[src/rtl/chi5pc_pcrd_tracker.sv]
// Chi5PC protocol-credit tracker: follows RetryAck -> PCrdGrant -> reissued request
// for up to NUM_ENTRIES concurrent retries and raises registered error pulses.
//
// state      | meaning
// FREE       | slot available for a new RetryAck
// WAIT_GRANT | request retried, waiting for a matching PCrdGrant
// GRANTED    | credit held, waiting for the AllowRetry=0 reissue
module chi5pc_pcrd_tracker #(
    parameter int NUM_ENTRIES = 8,
    parameter int SRCID_W     = 7,
    parameter int TXNID_W     = 8,
    parameter int PCRDTYPE_W  = 4,
    parameter int MAXWAIT     = 0
) (
    input  logic                             SCLK,
    input  logic                             SRESETn,
    input  logic                             retry_vld,
    input  logic [SRCID_W-1:0]               retry_srcid,
    input  logic [TXNID_W-1:0]               retry_txnid,
    input  logic [PCRDTYPE_W-1:0]            retry_pcrdtype,
    input  logic                             grant_vld,
    input  logic [SRCID_W-1:0]               grant_tgtid,
    input  logic [PCRDTYPE_W-1:0]            grant_pcrdtype,
    input  logic                             req_vld,
    input  logic [SRCID_W-1:0]               req_srcid,
    input  logic                             req_allowretry,
    input  logic [PCRDTYPE_W-1:0]            req_pcrdtype,
    output logic                             err_overflow,
    output logic                             err_unexp_grant,
    output logic                             err_no_credit,
    output logic                             err_bad_pcrdtype,
    output logic                             err_timeout,
    output logic [$clog2(NUM_ENTRIES+1)-1:0] wait_cnt,
    output logic [$clog2(NUM_ENTRIES+1)-1:0] grant_cnt,
    output logic                             full
);

    localparam int CNT_W = $clog2(NUM_ENTRIES + 1);
    localparam int TMR_W = (MAXWAIT > 1) ? $clog2(MAXWAIT + 1) : 1;
    localparam logic [TMR_W-1:0] TMR_LAST = TMR_W'((MAXWAIT > 0) ? MAXWAIT - 1 : 0);
    localparam logic [NUM_ENTRIES-1:0] ONE = NUM_ENTRIES'(1);

    typedef enum logic [1:0] {
        FREE       = 2'd0,
        WAIT_GRANT = 2'd1,
        GRANTED    = 2'd2
    } entryState_t;

    entryState_t             entState    [NUM_ENTRIES];
    logic [SRCID_W-1:0]      entSrcid    [NUM_ENTRIES];
    logic [TXNID_W-1:0]      entTxnid    [NUM_ENTRIES];
    logic [PCRDTYPE_W-1:0]   entPcrdtype [NUM_ENTRIES];
    logic [TMR_W-1:0]        entTimer    [NUM_ENTRIES];

    logic [NUM_ENTRIES-1:0]  isFree, isWait, isGranted;
    logic [NUM_ENTRIES-1:0]  grantMatch, reqMatch, expire;
    logic [NUM_ENTRIES-1:0]  allocSel, grantSel, reqSel;
    logic [CNT_W-1:0]        waitSum, grantSum;
    logic                    unusedTxnid;

    // All matching looks only at the registered table, so same-cycle events never chain.
    always_comb begin
        isFree     = '0;
        isWait     = '0;
        isGranted  = '0;
        grantMatch = '0;
        reqMatch   = '0;
        expire     = '0;
        waitSum    = '0;
        grantSum   = '0;
        for (int i = 0; i < NUM_ENTRIES; i++) begin
            isFree[i]     = (entState[i] == FREE);
            isWait[i]     = (entState[i] == WAIT_GRANT);
            isGranted[i]  = (entState[i] == GRANTED);
            grantMatch[i] = isWait[i] && (entSrcid[i] == grant_tgtid)
                            && (entPcrdtype[i] == grant_pcrdtype);
            reqMatch[i]   = isGranted[i] && (entSrcid[i] == req_srcid)
                            && (entPcrdtype[i] == req_pcrdtype);
            expire[i]     = (MAXWAIT > 0) && isWait[i] && (entTimer[i] == TMR_LAST);
            waitSum       = waitSum + CNT_W'(isWait[i]);
            grantSum      = grantSum + CNT_W'(isGranted[i]);
        end
    end

    // v & -v isolates the lowest set bit, giving lowest-index priority.
    assign allocSel = retry_vld ? (isFree & (~isFree + ONE)) : '0;
    assign grantSel = grant_vld ? (grantMatch & (~grantMatch + ONE)) : '0;
    assign reqSel   = (req_vld && !req_allowretry) ? (reqMatch & (~reqMatch + ONE)) : '0;

    always_ff @(posedge SCLK or negedge SRESETn) begin
        if (!SRESETn) begin
            for (int i = 0; i < NUM_ENTRIES; i++) begin
                entState[i]    <= FREE;
                entSrcid[i]    <= '0;
                entTxnid[i]    <= '0;
                entPcrdtype[i] <= '0;
                entTimer[i]    <= '0;
            end
            err_overflow     <= 1'b0;
            err_unexp_grant  <= 1'b0;
            err_no_credit    <= 1'b0;
            err_bad_pcrdtype <= 1'b0;
            err_timeout      <= 1'b0;
        end else begin
            for (int i = 0; i < NUM_ENTRIES; i++) begin
                if (allocSel[i]) begin
                    entState[i]    <= WAIT_GRANT;
                    entSrcid[i]    <= retry_srcid;
                    entTxnid[i]    <= retry_txnid;
                    entPcrdtype[i] <= retry_pcrdtype;
                    entTimer[i]    <= '0;
                end else begin
                    // A grant arriving in the expiry cycle still counts as on time.
                    if (grantSel[i]) begin
                        entState[i] <= GRANTED;
                    end else if (reqSel[i] || expire[i]) begin
                        entState[i] <= FREE;
                    end
                    if (isWait[i]) begin
                        entTimer[i] <= entTimer[i] + TMR_W'(1);
                    end
                end
            end
            err_overflow     <= retry_vld && !(|isFree);
            err_unexp_grant  <= grant_vld && !(|grantMatch);
            err_no_credit    <= req_vld && !req_allowretry && !(|reqMatch);
            err_bad_pcrdtype <= req_vld && req_allowretry && (|req_pcrdtype);
            err_timeout      <= |(expire & ~grantSel);
        end
    end

    // TxnID is recorded for debug visibility only; credits are not bound to it.
    always_comb begin
        unusedTxnid = 1'b0;
        for (int i = 0; i < NUM_ENTRIES; i++) begin
            unusedTxnid = unusedTxnid ^ (^entTxnid[i]);
        end
    end

    assign wait_cnt  = waitSum;
    assign grant_cnt = grantSum;
    assign full      = ~(|isFree);

endmodule
[config.mk]
export PLATFORM = ihp-sg13g2
export DESIGN_NAME = chi5pc_pcrd_tracker
export DESIGN_NICKNAME = d
export VERILOG_FILES = /design/src/rtl/chi5pc_pcrd_tracker.sv
export SDC_FILE = /design/constraint.sdc
export NUM_CORES = 1
export LEC_CHECK = 0
export ABC_AREA = 0
export BUFFER_PORTS_ARGS = -buffer_cell sg13g2_buf_2
export CORE_MARGIN = 22
export CORE_UTILIZATION = 46
export DETAILED_ROUTE_END_ITERATION = 10
export SYNTH_ARGS = -nofsm -noshare
export SYNTH_HDL_FRONTEND = slang
export SYNTH_SLANG_ARGS = --single-unit
[constraint.sdc]
create_clock -name SCLK -period 1.75 [get_ports SCLK]
set_clock_uncertainty 0.2 [all_clocks]
set_input_delay 0.175 -clock SCLK [delete_from_list [all_inputs] [get_ports SCLK]]
set_output_delay 0.175 -clock SCLK [all_outputs]
set_load 0.02 [all_outputs]
==> flow_summary.yaml, run 1 <==
die:
  dieArea_mm2: 0.0441
  coreArea_mm2: 0.0269
  num_rows: 43
  die_w_um: 210
  fp.dieH_um: 210
  initial_core_util_pct: 47.1
  io_pins: 61
  tap_cells: 0
placed_design:
  dpl.hpwl_um: 21700
  place_ws_ns: -0.0758
  place.gp.congestion: 0.504
  port_buffers: 51
  placed_cell_area_mm2: 0.0133
  placedCellCount: 783
drt:
  via_per_inst: 6.37
  antenna_left: 0
  metal3WireLength_um: 12200
  wl_metal4_um: 595
  drt_iter0_drc: 329
  drtPass1Iterations: 5
  wl_um: 26500
  wl_metal2_um: 13700
  wl_per_cell_um: 31.4
  num_vias: 5379
  drcViolationCount: 0
timing:
  period_needed_ns: 2.07
  hold_violations: 0
  slew_headroom_pct: 87.5
  drv_fanout: 1
  worstMarginPinSlew_ns: 0.313
  fin_ws_ns: -0.321
  fin_crit_sh_pct: 118
  rsz0062_at_grt: "yes"
  max_freq_mhz: 483
  drv_slew: 0
  finalSetupViolCount: 8
synth:
  synth_comb_area_leader: "XOR/XNOR gates"
  synth_mux_area_share_pct: 13.3
  synth.most_common_cell: "xnor2_1"
  yosys.area.top_type_share_pct: 41.7
  syn_nets: 753
  ys_ff_latch: 108
  synth_compound_area_share_pct: 2.96
  ys.flop_type: "dfrbpq_1"
  synthDominantAreaCellType: "dfrbpq_1"
  ys_warn_count: 1
  synth_area_per_cell_um2: 18.0
  ys_seq_area_share_pct: 41.7
  synth-xor-area-share_pct: 22.4
  syn-cell-area_mm2: 0.0127
  synthSimpleGateAreaFrac_pct: 15.1
  ys_types: 31
  synth.top_cells.by_area: "dfrbpq_1, xnor2_1, mux2_1"
  synth_commonest_cells: "xnor2_1, dfrbpq_1, mux2_1"
  syn_inst: 706
final_layout:
  final_cell_count_no_fill: 845
  fin_nets: 890
  design_area_mm2: 0.0146
  drive_gt1_share_pct: 14.0
  syn_to_final_growth_pct: 15.3
  fin_util_pct: 54.3
  n_antenna_cell: 0
critical_path:
  path_max_fanout: 3
  crit_path_start: "entState[14]"
  cp-end-kind: "primary output"
  cp.arrival_ns: 1.70
  rr_endpoint: "entState[15]"
  reg2reg_depth: 8
  critPathCapture: "wait_cnt[2]"
  start_kind: "flip-flop"
  cp.required_ns: 1.37
  worstSetupPathType: "reg -> out"
  r2r-start: "entState[14]"
  rrSetupSlack_ns: 0.08
outcome:
  failed_checks: "fanout limit, setup timing"
  status: "finished with violations"
clock_network:
  clock_sinks: 108
  clk_latency_ns: 0.30
  cts_tree: "done"
  clk_pin_slew_ns: 0.03
  cts_buffer_depth: 2
  clockRootBuffer: "buf_8"
  cts_made_buffers: 17
  h-tree-depth: 4
min_path:
  hold_path_class: "in -> async"
global_routing:
  grt_pass1_vias: 5736
  antenna_found_initial: 0
  grt.overflow.total: 0
  grt_max_degree: 17
  grt_pass1_wl_um: 40400
  grtUsageTotal_pct: 8.02
power:
  p_leak_nw: 868
  ir_drop_uv: 14700
  cellPowerDensity_mw_per_mm2: 755
flow_run:
  drv_cap: 0
[registers in the layout (all words and copies together), names as in the netlist]
| register | flops |
|---|---|
| err_bad_pcrdtype | 1 |
| entState | 16 |
| entSrcid | 56 |
| err_no_credit | 1 |
| err_unexp_grant | 1 |
| err_overflow | 1 |
| entPcrdtype | 32 |
[per-stage QoR]
| step | setup TNS (ns) | hold slack [ns] | power [mW] |
|---|---|---|---|
| 6_report | -2.23 | 0.0427 | 11.0 |
| 5_1_grt | -3.11 | 0.0390 | 11.5 |
| 4_1_cts | -2.08 | 0.0356 | 11.0 |
| 3_5_place_dp | -0.253 | 0.124 | 8.76 |
| 3_3_place_gp | 0 | 0.104 | 8.61 |
| 2_1_floorplan | 0 | 0.0613 | 7.74 |
[cell families (layout without fill, tap and decap cells)]
group,count (synthesis),in the layout
XOR/XNOR,196,196
AO/OA/AOI/OAI,38,38
buffers and inverters,67,206
flip-flops,108,108
AND/OR/NAND/NOR,203,203
multiplexers,93,93
other,1,1
[timing repair]
action | in CTS | in global routing
cloned | 0 | 0
resized for setup | 11 | 17
hold buffers | 17 | 0
endpoints found under the hold margin | 94 | 0
setup buffers | 14 | 10
pin swaps | 15 | 16
endpoints found under the setup margin | 9 | 30
[worst min path at each step]
stage / startpoint / end / slack [ns]
global route: SRESETn / entSrcid[38] / 0.04
floorplan: req_vld / err_bad_pcrdtype / 0.06
global placement: entState[14] / entState[14] / 0.10
finish: SRESETn / entPcrdtype[18] / 0.04
detailed placement: entState[14] / entState[14] / 0.12
CTS: SRESETn / entSrcid[38] / 0.04
[power breakdown]
part           switching [mW]  total (mW)  internal (mW)
clock                   0.694        2.07           1.37
sequential              0.739        5.42           4.68
combinational            1.58        3.56           1.98
total                    3.01        11.0           8.04
[worst max-delay path, cell delays in order, from the launching register on]
cell	delay, ns
dfrbpq_2	0.19
nor2b_2	0.12
xnor2_1	0.11
xnor2_1	0.19
xnor2_1	0.19
xor2_1	0.17
buf_2	0.11
nor3_1	0.04
a221oi_1	0.14
buf_2	0.14
[cells in the final DEF (no fill, tap or decap), types with 13 or more instances in the layout]
cell type,count
nand4_1,39
inv_1,13
nand2_1,26
o21ai_1,20
buf_2,72
nor4_1,16
xor2_1,57
dlygate4sd3_1,17
nor3_1,23
mux2_1,93
buf_1,85
nor2_1,21
nand2b_1,19
nor2b_1,13
buf_16,16
xnor2_1,139
dfrbpq_1,103
[metal layers]
layer   part of all wire (%)  vias to the layer above  track usage (%)
Metal5                     0                        -                0
Metal4                   2.2                        0            0.160
Metal3                    46                      103             13.2
Metal2                    52                     2524             19.4
Metal1                     -                     2752                -
[area by class of cell]
type | count | area, µm²
Fill cell | 1440 | 12300
Multi-Input combinational cell | 530 | 6910
Sequential cell | 108 | 5300
Timing Repair Buffer | 176 | 1590
Clock buffer | 17 | 749
Inverter | 9 | 49.0
Clock inverter | 4 | 21.8
Tie cell | 1 | 7.26
Note: power is estimated with default switching activity, not from simulation.
==> run 2: changes to the inputs <==
Settings changed: CORE_MARGIN 22 to 20, HOLD_SLACK_MARGIN set to 0.12.
==> run 2 against run 1 <==
Net effect: the flow still finishes with violations (fanout limit, setup timing); power increased by 1.3%; worst hold slack improved by 0.097 ns; cell area increased by 1.8%; critical path depth unchanged; non-clock buffer count increased by 21; cell count increased by 2.5%.
==> flow_summary.yaml, run 2 (same netlist as run 1, synthesis figures left out) <==
critical_path:
  reg2reg_depth: 8
  worstSetupPathType: "reg -> out"
  rrSetupSlack_ns: 0.11
  cp.arrival_ns: 1.66
  rr_endpoint: "entState[15]"
  start_kind: "flip-flop"
  path_max_fanout: 7
  cp.required_ns: 1.37
  r2r-start: "entState[14]"
  cp-end-kind: "primary output"
timing:
  slew_headroom_pct: 85.6
  hold_violations: 0
  drv_fanout: 1
  fin_crit_sh_pct: 116
  setup_tns_ns: -1.85
  worstMarginPinSlew_ns: 0.362
  max_freq_mhz: 491
  rsz0062_at_grt: "yes"
  drv_slew: 0
  period_needed_ns: 2.04
  fin_ws_ns: -0.285
  finalSetupViolCount: 8
power:
  cellPowerDensity_mw_per_mm2: 751
  p_leak_nw: 845
  ir_drop_uv: 12200
  p_total_mw: 11.2
die:
  die_w_um: 206
  tap_cells: 0
  coreArea_mm2: 0.0269
  num_rows: 43
  fp.dieH_um: 206
  dieArea_mm2: 0.0425
  initial_core_util_pct: 47.1
  io_pins: 61
min_path:
  hold_path_class: "reg -> reg"
  whs_path_depth: 2
  hp-start: "entState[1]"
  holdPathEnd: "entState[1]"
outcome:
  status: "finished with violations"
  failed_checks: "fanout limit, setup timing"
global_routing:
  grt_use_metal4_pct: 0.169
  grt_pass1_wl_um: 41100
  antenna_found_initial: 0
  grt_busiest_layer: "Metal2"
  grtUsageTotal_pct: 8.77
  grt_use_metal2_pct: 21.1
  gr-usage-metal3_pct: 14.5
  grt.overflow.total: 0
  grt_pass1_vias: 5762
  grt_max_degree: 17
placed_design:
  place.gp.congestion: 0.501
  dpl.hpwl_um: 22200
  placedCellCount: 794
  port_buffers: 51
  placed_cell_area_mm2: 0.0134
clock_network:
  clk_latency_ns: 0.30
  clock_sinks: 108
  clk_pin_slew_ns: 0.03
  cts_made_buffers: 17
  cts_tree: "done"
  clockRootBuffer: "buf_8"
  h-tree-depth: 4
  cts_buffer_depth: 2
final_layout:
  regMostFlops: "entSrcid"
  layout_commonest_cell: "xnor2_1"
  drive_gt1_share_pct: 14.5
  syn_to_final_growth_pct: 17.4
  fin_nets: 911
  design_area_mm2: 0.0149
  final_cell_count_no_fill: 866
  fillers: 1466
  largest_reg_flops: 56
  top_regs: "entSrcid (56), entPcrdtype (32), entState (16)"
  n_antenna_cell: 0
  final_cell_mix: "xnor2_1, dfrbpq_1, buf_1"
flow_run:
  drv_cap: 0
drt:
  via_per_inst: 6.39
  num_vias: 5538
  antenna_left: 0
  drcViolationCount: 0
  wl_um: 27600
  drt_iter0_drc: 252
  drtPass1Iterations: 4
  wl_per_cell_um: 31.8
-- run 2: cell count changes in the layout (fill, tap and decap cells not counted), sizes merged --
cell / before / now
buf: 176 / 195
dlygate4sd3: 17 / 19
-- run 2: where the power goes --
| group | internal [mW] | total (mW) | switching (mW) |
|---|---|---|---|
| Sequential | 4.68 | 5.41 | 0.724 |
| Clock | 1.38 | 2.08 | 0.707 |
| Combinational | 2.07 | 3.70 | 1.63 |
-- run 2: per-stage QoR --
step           setup slack [ns]  util [%]  hold slack [ns]
2_1_floorplan            0.0167         -           0.0613
5_1_grt                  -0.392      55.3            0.158
6_report                 -0.285      55.3            0.140
4_1_cts                  -0.276      54.7            0.133
3_5_place_dp            -0.0821      49.9           0.0965
3_3_place_gp             0.0146      49.9           0.0869
-- run 2: worst max path at each step --
stage | from | to | slack [ns] | cells past startpoint
floorplan | entState[14] | wait_cnt[2] | 0.02 | 8
global placement | entState[9] | grant_cnt[2] | 0.01 | 8
detailed placement | entState[12] | wait_cnt[3] | -0.08 | 8
CTS | entState[14] | wait_cnt[2] | -0.28 | 9
global route | entState[8] | wait_cnt[2] | -0.39 | 9
finish | entState[8] | wait_cnt[2] | -0.29 | 9
-- run 2: cell type report --
class,count,area [µm²],share of cell area [%]
Clock inverter,4,21.8,0.146
Multi-Input combinational cell,530,6940,46.6
Sequential cell,108,5300,35.6
Timing Repair Buffer,197,1830,12.3
Clock buffer,17,749,5.03
Tie cell,1,7.26,0.0487
Inverter,9,49.0,0.329
-- run 2: per-layer routing --
metal	routed length [µm]	vias up	part of all wire [%]
Metal5	0	-	0
Metal4	1050	0	3.8
Metal3	12600	149	46
Metal2	13900	2589	50
Metal1	-	2800	-
-- run 2: critical path, stage by stage (launching register included) --
cell	delay [ns]
dfrbpq_1	0.25
nand2b_1	0.14
xnor2_1	0.17
buf_2	0.11
buf_1	0.07
a21o_1	0.13
nor3_1	0.12
o21ai_1	0.09
a221oi_1	0.15
buf_2	0.14
-- run 2: repair_timing --
| action | 4_1_cts | 5_1_grt |
|---|---|---|
| hold endpoints to repair | 119 | 0 |
| gates resized for setup | 14 | 21 |
| cloned | 0 | 0 |
| hold buffers | 20 | 0 |
| pin swaps | 18 | 14 |
| setup endpoints to repair | 9 | 24 |
| setup buffers | 22 | 14 |
==> run 3: changes to the inputs <==
Settings changed: CORE_UTILIZATION 46 to 35, SETUP_SLACK_MARGIN set to 0.3.
==> run 3 against run 2 <==
Net effect: the run still ends with fanout limit, setup timing unresolved; critical path depth is 1 higher; utilization is 12 points lower; sequential power hardly changed; critical path type unchanged; sequential cell count stayed put; first-iteration DRC count is 9.5% higher; cell count is 0.81% higher; non-clock buffer count is 7 higher; worst setup slack worse by 0.013 ns.
==> flow_summary.yaml, run 3 (same netlist as run 1, synthesis figures left out) <==
global_routing:
  grt_busiest_layer: "Metal2"
  grt_max_degree: 17
  grt.overflow.total: 0
  antenna_found_initial: 0
  grt_pass1_wl_um: 40600
  grt_use_metal2_pct: 15.8
  gr-usage-metal3_pct: 11.5
  grt_pass1_vias: 5694
  grt_use_metal4_pct: 0.0653
  grtUsageTotal_pct: 6.75
drt:
  drcViolationCount: 0
  wl_per_cell_um: 31.8
  antenna_left: 0
  num_vias: 5458
  wl_metal4_um: 614
  drtPass1Iterations: 4
  wl_um: 27800
  via_per_inst: 6.25
  drt_iter0_drc: 276
  metal3WireLength_um: 13000
  wl_metal2_um: 14200
clock_network:
  clk_pin_slew_ns: 0.03
  clk_latency_ns: 0.31
  clock_sinks: 108
  clockRootBuffer: "buf_8"
  cts_hold_buffers: 19
  h-tree-depth: 4
  cts_tree: "done"
  cts_buffer_depth: 2
  cts_made_buffers: 17
final_layout:
  n_antenna_cell: 0
  seqCellArea_mm2: 0.00530
  multi_input_area_mm2: 0.00704
  regMostFlops: "entSrcid"
  fillers: 2116
  top_regs: "entSrcid (56), entPcrdtype (32), entState (16)"
  largest_reg_flops: 56
  syn_to_final_growth_pct: 19.5
  final_cell_mix: "xnor2_1, dfrbpq_1, buf_1"
  fin_util_pct: 43.1
  drive_gt1_share_pct: 18.7
  fin_nets: 918
  layout_commonest_cell: "xnor2_1"
timing:
  setup_tns_ns: -2.01
  slew_headroom_pct: 89.5
  max_freq_mhz: 488
  finalSetupViolCount: 8
  drv_slew: 0
  period_needed_ns: 2.05
  fin_crit_sh_pct: 117
  fin_ws_ns: -0.298
  rsz0062_at_grt: "yes"
  drv_fanout: 1
  worstMarginPinSlew_ns: 0.264
  hold_violations: 0
  holdWs_ns: 0.127
power:
  ir_drop_uv: 12400
  p_total_mw: 11.3
  cellPowerDensity_mw_per_mm2: 743
  p_leak_nw: 1350
critical_path:
  crit_family: "XOR/XNOR gates"
  path_cells: "buf_2, nor2b_2, xnor2_1, xor2_1, buf_1, a21oi_1, or4_1, a21oi_1, a221oi_1, buf_2"
  cpMaxStageDelayCell: "xor2_1"
  cp-end-kind: "primary output"
  start_kind: "flip-flop"
  critPathMaxStageDelay_ns: 0.22
  cp.arrival_ns: 1.67
  path_max_fanout: 3
  worstSetupPathType: "reg -> out"
  cp.required_ns: 1.37
  critPathBufInv: 3
placed_design:
  port_buffers: 51
  dpl.hpwl_um: 21700
  place.gp.congestion: 0.521
die:
  coreArea_mm2: 0.0352
  die_w_um: 230
  dieArea_mm2: 0.0531
  io_pins: 61
  num_rows: 49
  tap_cells: 0
  fp.dieH_um: 230
  initial_core_util_pct: 36.0
outcome:
  status: "finished with violations"
  failed_checks: "fanout limit, setup timing"
min_path:
  hold_path_class: "reg -> reg"
flow_run:
  drv_cap: 0
[run 3: changes by cell type in the layout (fill, tap and decap cells not counted), moves of 7 or more]
cell    delta
buf_1      -9
buf_2     +11
buf_8      +7
nor3_1     -8
nor3_2     +8
[run 3: layer usage]
| layer | vias up | part of all wire, % |
|---|---|---|
| Metal4 | 0 | 2.2 |
| Metal2 | 2547 | 51 |
| Metal1 | 2812 | - |
| Metal5 | - | 0 |
| Metal3 | 99 | 47 |
[run 3: area by class of cell]
cell class              count  area share (%)
flip-flops and latches    108            35.0
tie cells                   1          0.0479
multi-input cells         530            46.4
clock buffers              17            4.94
inverters                   9           0.335
clock inverters             4           0.144
repair buffers            204            13.2
[run 3: worst paths after layout]
check	start	to	slack (ns)	depth (start not counted)
min	entState[4]	entState[4]	0.13	2
min in group asynchronous	SRESETn	entSrcid[49]	0.31	2
max reg2reg	entState[12]	entSrcid[10]	0.06	9
max	entState[12]	grant_cnt[2]	-0.30	10
min reg2reg	entState[4]	entState[4]	0.13	2
max in group asynchronous	SRESETn	entSrcid[24]	0.59	4
[run 3: what timing repair did]
action,in CTS,in global routing
setup buffers,31,24
pin swaps,15,24
gates resized for setup,34,42
endpoints found under the hold margin,116,1
setup endpoints to repair,82,88
[run 3: through the flow]
step	instance area (µm²)	std cells	setup WS [ns]
2_1_floorplan	12700	706	0.0201
3_3_place_gp	13300	779	0.0239
3_5_place_dp	13300	779	-0.0174
4_1_cts	14800	850	-0.273
5_1_grt	15200	873	-0.415
6_report	15200	873	-0.298
[run 3: worst register-to-register path: cells and delay by family, from the launching register on]
family / cells / stage delay, ns
DFF: 1 / 0.19
buffers and inverters: 3 / 0.29
and+or+nand+nor: 5 / 0.75
muxes: 1 / 0.13
[run 3: where the power goes]
part / internal [mW] / switching, mW
Sequential: 4.69 / 0.724
Clock: 1.38 / 0.712
Combinational: 2.17 / 1.60
Total: 8.23 / 3.04
